===== src/rtl/ssm_state_scan.sv =====
// ssm_state_scan
// ----------------------------------------------------------------------------
// Elementwise linear-recurrence scan for a state-space-model layer:
//   h_t[c] = lambda[c] * h_{t-1}[c] + x_t[c]
// One timestep is presented as NUM_TILES consecutive tiles (tile 0 first).
// Each tile holds TILE_SIZE signed Q(FRAC_BITS) elements. The hidden state
// for every tile of the timestep is held internally. Updated h tiles leave
// through a single output register stage, so they appear one cycle after
// acceptance.
//
// Build option:
//   SSM_SCAN_ROUND_EN  defined   -> the scaled product is rounded half-up
//                                   before x_t is added
//                      undefined -> plain arithmetic-shift truncation
//
// Ports:
//   clk, rst_n        clock, asynchronous active-low reset
//   clear             synchronous restart: zeros state, tile and step count,
//                     and drops any pending output
//   in_valid/in_ready joined (lambda, x_t) tile handshake
//   lam_vec, xt_vec   lambda and x_t tiles (TILE_SIZE x DATA_WIDTH, signed)
//   out_valid/ready   h tile handshake
//   h_vec             updated state tile
//   out_tile_idx      tile index of h_vec inside its timestep
//   out_last          h_vec is the final tile of its timestep
//   out_step          timestep index of h_vec
// ----------------------------------------------------------------------------
module ssm_state_scan #(
  parameter int TILE_SIZE  = 4,
  parameter int DATA_WIDTH = 16,
  parameter int FRAC_BITS  = 12,
  parameter int NUM_TILES  = 4,
  parameter int STEP_W     = 16,
  localparam int IDX_W     = (NUM_TILES > 1) ? $clog2(NUM_TILES) : 1
) (
  input  logic                                  clk,
  input  logic                                  rst_n,
  input  logic                                  clear,
  input  logic                                  in_valid,
  output logic                                  in_ready,
  input  logic [TILE_SIZE-1:0][DATA_WIDTH-1:0]  lam_vec,
  input  logic [TILE_SIZE-1:0][DATA_WIDTH-1:0]  xt_vec,
  output logic                                  out_valid,
  input  logic                                  out_ready,
  output logic [TILE_SIZE-1:0][DATA_WIDTH-1:0]  h_vec,
  output logic [IDX_W-1:0]                      out_tile_idx,
  output logic                                  out_last,
  output logic [STEP_W-1:0]                     out_step
);

  localparam int PROD_W = 2 * DATA_WIDTH;
  // One guard bit above the product keeps the rounding bias and the x_t
  // addition free of overflow for every input combination.
  localparam int SUM_W  = PROD_W + 1;

  localparam logic signed [SUM_W-1:0] SAT_MAX =
    (SUM_W'(1) <<< (DATA_WIDTH - 1)) - SUM_W'(1);
  localparam logic signed [SUM_W-1:0] SAT_MIN = ~SAT_MAX;

`ifdef SSM_SCAN_ROUND_EN
  localparam logic signed [SUM_W-1:0] RND_BIAS = SUM_W'(1) <<< (FRAC_BITS - 1);
`else
  localparam logic signed [SUM_W-1:0] RND_BIAS = '0;
`endif

  // Registered state
  logic [NUM_TILES-1:0][TILE_SIZE-1:0][DATA_WIDTH-1:0] state_q, state_d;
  logic [IDX_W-1:0]                                    tile_q, tile_d;
  logic [STEP_W-1:0]                                   step_q, step_d;
  logic                                                out_valid_q, out_valid_d;
  logic [TILE_SIZE-1:0][DATA_WIDTH-1:0]                h_vec_q, h_vec_d;
  logic [IDX_W-1:0]                                    out_tile_idx_q, out_tile_idx_d;
  logic                                                out_last_q, out_last_d;
  logic [STEP_W-1:0]                                   out_step_q, out_step_d;

  // Datapath intermediates
  logic [TILE_SIZE-1:0][DATA_WIDTH-1:0] cur_tile;
  logic [TILE_SIZE-1:0][DATA_WIDTH-1:0] h_new;
  logic signed [PROD_W-1:0]             lam_ext  [TILE_SIZE];
  logic signed [PROD_W-1:0]             hold_ext [TILE_SIZE];
  logic signed [PROD_W-1:0]             prod     [TILE_SIZE];
  logic signed [SUM_W-1:0]              prod_b   [TILE_SIZE];
  logic signed [SUM_W-1:0]              scaled   [TILE_SIZE];
  logic signed [SUM_W-1:0]              xt_ext   [TILE_SIZE];
  logic signed [SUM_W-1:0]              sum      [TILE_SIZE];

  logic accept;
  logic last_tile;

  assign in_ready  = !clear && (!out_valid_q || out_ready);
  assign accept    = in_valid && in_ready;
  assign last_tile = (tile_q == IDX_W'(NUM_TILES - 1));

  // Explicit mux instead of a direct array index keeps the select legal for
  // tile counts that are not a power of two (and for a single tile).
  always_comb begin : tile_read
    cur_tile = '0;
    for (int t = 0; t < NUM_TILES; t++) begin
      if (tile_q == IDX_W'(t)) begin
        cur_tile = state_q[t];
      end
    end
  end

  always_comb begin : recurrence
    for (int i = 0; i < TILE_SIZE; i++) begin
      lam_ext[i]  = {{DATA_WIDTH{lam_vec[i][DATA_WIDTH-1]}}, lam_vec[i]};
      hold_ext[i] = {{DATA_WIDTH{cur_tile[i][DATA_WIDTH-1]}}, cur_tile[i]};
      // Full-width product: |lam*h| <= 2^(2*DATA_WIDTH-2), fits in PROD_W.
      prod[i]     = lam_ext[i] * hold_ext[i];
      prod_b[i]   = {prod[i][PROD_W-1], prod[i]} + RND_BIAS;
      scaled[i]   = prod_b[i] >>> FRAC_BITS;
      xt_ext[i]   = {{(SUM_W - DATA_WIDTH){xt_vec[i][DATA_WIDTH-1]}}, xt_vec[i]};
      sum[i]      = scaled[i] + xt_ext[i];
      if (sum[i] > SAT_MAX) begin
        h_new[i] = SAT_MAX[DATA_WIDTH-1:0];
      end else if (sum[i] < SAT_MIN) begin
        h_new[i] = SAT_MIN[DATA_WIDTH-1:0];
      end else begin
        h_new[i] = sum[i][DATA_WIDTH-1:0];
      end
    end
  end

  always_comb begin : next_state
    state_d        = state_q;
    tile_d         = tile_q;
    step_d         = step_q;
    out_valid_d    = out_valid_q;
    h_vec_d        = h_vec_q;
    out_tile_idx_d = out_tile_idx_q;
    out_last_d     = out_last_q;
    out_step_d     = out_step_q;

    if (clear) begin
      state_d     = '0;
      tile_d      = '0;
      step_d      = '0;
      out_valid_d = 1'b0;
    end else if (accept) begin
      for (int t = 0; t < NUM_TILES; t++) begin
        if (tile_q == IDX_W'(t)) begin
          state_d[t] = h_new;
        end
      end
      h_vec_d        = h_new;
      out_tile_idx_d = tile_q;
      out_last_d     = last_tile;
      out_step_d     = step_q;
      out_valid_d    = 1'b1;
      if (last_tile) begin
        tile_d = '0;
        step_d = step_q + 1'b1;
      end else begin
        tile_d = tile_q + 1'b1;
      end
    end else if (out_valid_q && out_ready) begin
      out_valid_d = 1'b0;
    end
  end

  always_ff @(posedge clk or negedge rst_n) begin
    if (!rst_n) begin
      state_q        <= '0;
      tile_q         <= '0;
      step_q         <= '0;
      out_valid_q    <= 1'b0;
      h_vec_q        <= '0;
      out_tile_idx_q <= '0;
      out_last_q     <= 1'b0;
      out_step_q     <= '0;
    end else begin
      state_q        <= state_d;
      tile_q         <= tile_d;
      step_q         <= step_d;
      out_valid_q    <= out_valid_d;
      h_vec_q        <= h_vec_d;
      out_tile_idx_q <= out_tile_idx_d;
      out_last_q     <= out_last_d;
      out_step_q     <= out_step_d;
    end
  end

  assign out_valid    = out_valid_q;
  assign h_vec        = h_vec_q;
  assign out_tile_idx = out_tile_idx_q;
  assign out_last     = out_last_q;
  assign out_step     = out_step_q;

endmodule

===== config.mk =====
export PLATFORM = ihp-sg13g2
export DESIGN_NAME = ssm_state_scan
export DESIGN_NICKNAME = d
export VERILOG_FILES = /design/src/rtl/ssm_state_scan.sv
export SDC_FILE = /design/constraint.sdc
export NUM_CORES = 2
export LEC_CHECK = 0
export BUFFER_PORTS_ARGS = -buffer_cell sg13g2_buf_4
export CAP_MARGIN = 25
export CORE_ASPECT_RATIO = 1.4
export CORE_MARGIN = 17
export CORE_UTILIZATION = 43
export DETAILED_ROUTE_END_ITERATION = 10
export GPL_ROUTABILITY_DRIVEN = 0
export GPL_TIMING_DRIVEN = 0
export PLACE_DENSITY = 0.64
export SYNTH_ARGS = -nofsm -noshare
export SYNTH_HDL_FRONTEND = slang
export SYNTH_SLANG_ARGS = --single-unit

===== constraint.sdc =====
create_clock -name clk -period 10.1 [get_ports clk]
set_input_delay 1.01 -clock clk [delete_from_list [all_inputs] [get_ports clk]]
set_output_delay 1.01 -clock clk [all_outputs]
set_load 0.005 [all_outputs]

==> results.md <==
- FP Rows: 178
- Crit path DAT: between 9 and 10 ns
- Top delay family on crit path: buffers and inverters
- CP dominant cell by count: buf_4
- Sequential cell area: approximately 0.018 mm^2
- Max layer used: Metal5
- Final Setup Violations: 0
- RSZ-0062 raised after global routing: no
- Count of final max-slew check failures: 0
- MaxCap Viol Count: 0
- Clk slew on worst S/H paths: 0.03 ns
- Total wire length: just over 400000 um
- Post-synthesis cell area: about 0.14 mm^2
- Main synth FF type: dfrbpq_1
- Max-fanout violation count: 0
- Via/cell ratio: 6.595
- Most frequent cells after synthesis: nand2_1 (1729), xnor2_1 (1625), o21ai_1 (1342)
- Core Area: roughly 0.32 mm^2
- Layout area overhead: 6.224%
- Vias: 86345
- Period minus WS final: ~9.4 ns
- FF+latch count, synth: approximately 360
- Yosys warning total: 1
- Sequential area share after synthesis: 0.1247
- Net count after synthesis: around 12000
- DRT Pass-1 Iters: 5
- Slew HR: 0.7411
- Total CTS buffers: 55
- DRT Metal2 WL: around 200000 um
- Post-route insts no fill: about 13000
- # DRC: 0
- Count leader, synth: nand2_1
- CTS tree: built
- Gate Count Post-Synth: around 12000
- Gr ovfl total: 0
- Root Buffer: buf_16
- Share of layout cells above drive strength 1: 0.06875
- WL Metal3: 159600 um
- Wire per inst: approximately 31 um
- Routed Antenna Nets: 0
- Worst path slowest cell: a221oi_1
- Final-report hold violation count: 0
- Num Clock Sinks: 358
- Setup TNS Final: 0 ns
- First-pass GRT wire length: approximately 590000 um
- Routed length on Metal4: roughly 45000 um
- Drt initial violations: 6870
- Synthesized area per cell: roughly 11 um^2
- Crit path required time: slightly above 10 ns
- Top-area cell type share of the netlist area: 0.1677
- CTS H-tree depth: 3
- Layout Nets: 13219
- Worst Path Max Fanout: 8
- Fmax: approximately 0.11 GHz
- Status: finished clean
- Die H: between 700 and 800 um
- Post-synth cell types: 43
- Placed wire-length estimate: 343200 um
- Slowest stage delay, CP: roughly 0.25 ns
- Vias in the first global route: slightly below 80000
- Worst slew pin tran: 0.6491 ns
- Dominant cell type by area after synthesis: xnor2_1
- WP buf/inv: 33
- Gr usage total: 0.1358
- Die X: just over 500 um
- N_taps: 0
- Area of the multi-input gates: about 0.11 mm^2
- Port Buffers: 131
- Crit path capture type: flop
- HP Class: reg -> reg
- Dpl cells: roughly 13000
- Full die area: between 0.3 and 0.4 mm^2
- Critical Path Start Type: flop
- Period utilisation layout: 0.9341
- Clock Path Buffers: 3
- Fill cells: approximately 21000
- Clock Latency Late Sink: 0.31 ns
- Setup Skew: around 0.019 ns
- Crit Path Category: reg -> reg
- Initial Util: 0.4328
- Largest net degree at the start of global routing: 11
- Ranking of synthesized cells by area: xnor2_1 (17%), dfrbpq_1 (12%), nand2_1 (8.9%)
- Top Ports: between 200 and 250
- Initial antenna violation count: 3
timing repair:
item | in CTS | in global routing
resized for setup | 27 | 25
pin swaps | 9 | 12
hold endpoints to repair | 0 | 0
setup buffers | 13 | 15
cloned | 0 | 0
setup endpoints to repair | 320 | 235
hold buffers | 0 | 0
cells by family after synthesis:
family,after synthesis,share of synthesized area
AOI/OAI and AO/OA,3047,0.2157
muxes,254,0.04145
and+or+nand+nor,4510,0.2662
DFF,358,0.1247
buffers and inverters,2016,0.1268
xor gates and xnor gates,2181,0.2251
area by class of cell:
class,count,area share
clock inverter,5,0.0002429
clock buffer,57,0.01731
antenna,2,0.00007288
sequential,358,0.1174
buffer,1663,0.1064
timing repair buffer,663,0.04065
inverter,353,0.01292
multi-input combinational,9992,0.7049
per-stage QoR:
step | area (um^2) | worst slack [ns] | util | hold slack [ns]
2_1_floorplan | 140600 | 3.528 | - | 0.2618
3_3_place_gp | 142500 | 1.485 | 0.4387 | 0.2704
3_5_place_dp | 146200 | -2.432 | 0.4499 | 0.2765
4_1_cts | 149100 | 0.005564 | 0.4588 | 0.2844
5_1_grt | 149400 | 0.002448 | 0.4597 | 0.2996
6_report | 149400 | 0.6654 | 0.4598 | 0.2884
flip-flops by register name, summed over array words and instances (netlist names):
| register | flops |
|---|---|
| out_step | 16 |
| state_q | 256 |
| h_vec | 64 |
| step_q | 16 |
| out_tile_idx | 2 |
| tile_q | 2 |
| out_valid | 1 |
| out_last | 1 |
worst paths after layout:
| path | from | end | slack [ns] | cells past startpoint |
|---|---|---|---|---|
| max in group asynchronous | rst_n | state_q[122] | 7.48 | 6 |
| hold / removal | state_q[110] | state_q[110] | 0.29 | 2 |
| min in group asynchronous | rst_n | h_vec[39] | 1.59 | 3 |
| setup / recovery | tile_q[0] | state_q[74] | 0.67 | 66 |
| hold reg to reg | state_q[110] | state_q[110] | 0.29 | 2 |
| setup reg to reg | tile_q[0] | state_q[74] | 0.67 | 66 |
worst register-to-register path, delay by kind of cell (launching register included):
family,cells,stage delay [ns]
compound gates,17,2.13
simple gates,14,1.64
mux,1,0.18
buf+inv,33,5.05
xor+xnor,1,0.11
flops,1,0.20
layout by cell type, fill, tap and decap left out, types with 131 or more instances in the layout:
cell type / n
nand2_1: 1728
xnor2_1: 1625
buf_1: 1602
o21ai_1: 1342
nor2_1: 894
a21oi_1: 857
xor2_1: 556
a22oi_1: 368
dfrbpq_1: 358
and2_1: 353
inv_1: 350
buf_2: 314
a21o_1: 314
buf_4: 278
nand2b_1: 270
or2_1: 269
nand3_1: 258
nor2b_1: 200
mux2_1: 192
nor3_1: 131
metal layers:
metal	global-route usage	vias to the layer above
Metal4	0.02467	69
Metal5	0	-
Metal2	0.3396	39527
Metal3	0.1941	4551
Metal1	-	42198
Power is left out: the tool's default activity adds up to more than one toggle a clock period on the data nets, which glitch-free logic cannot reach.
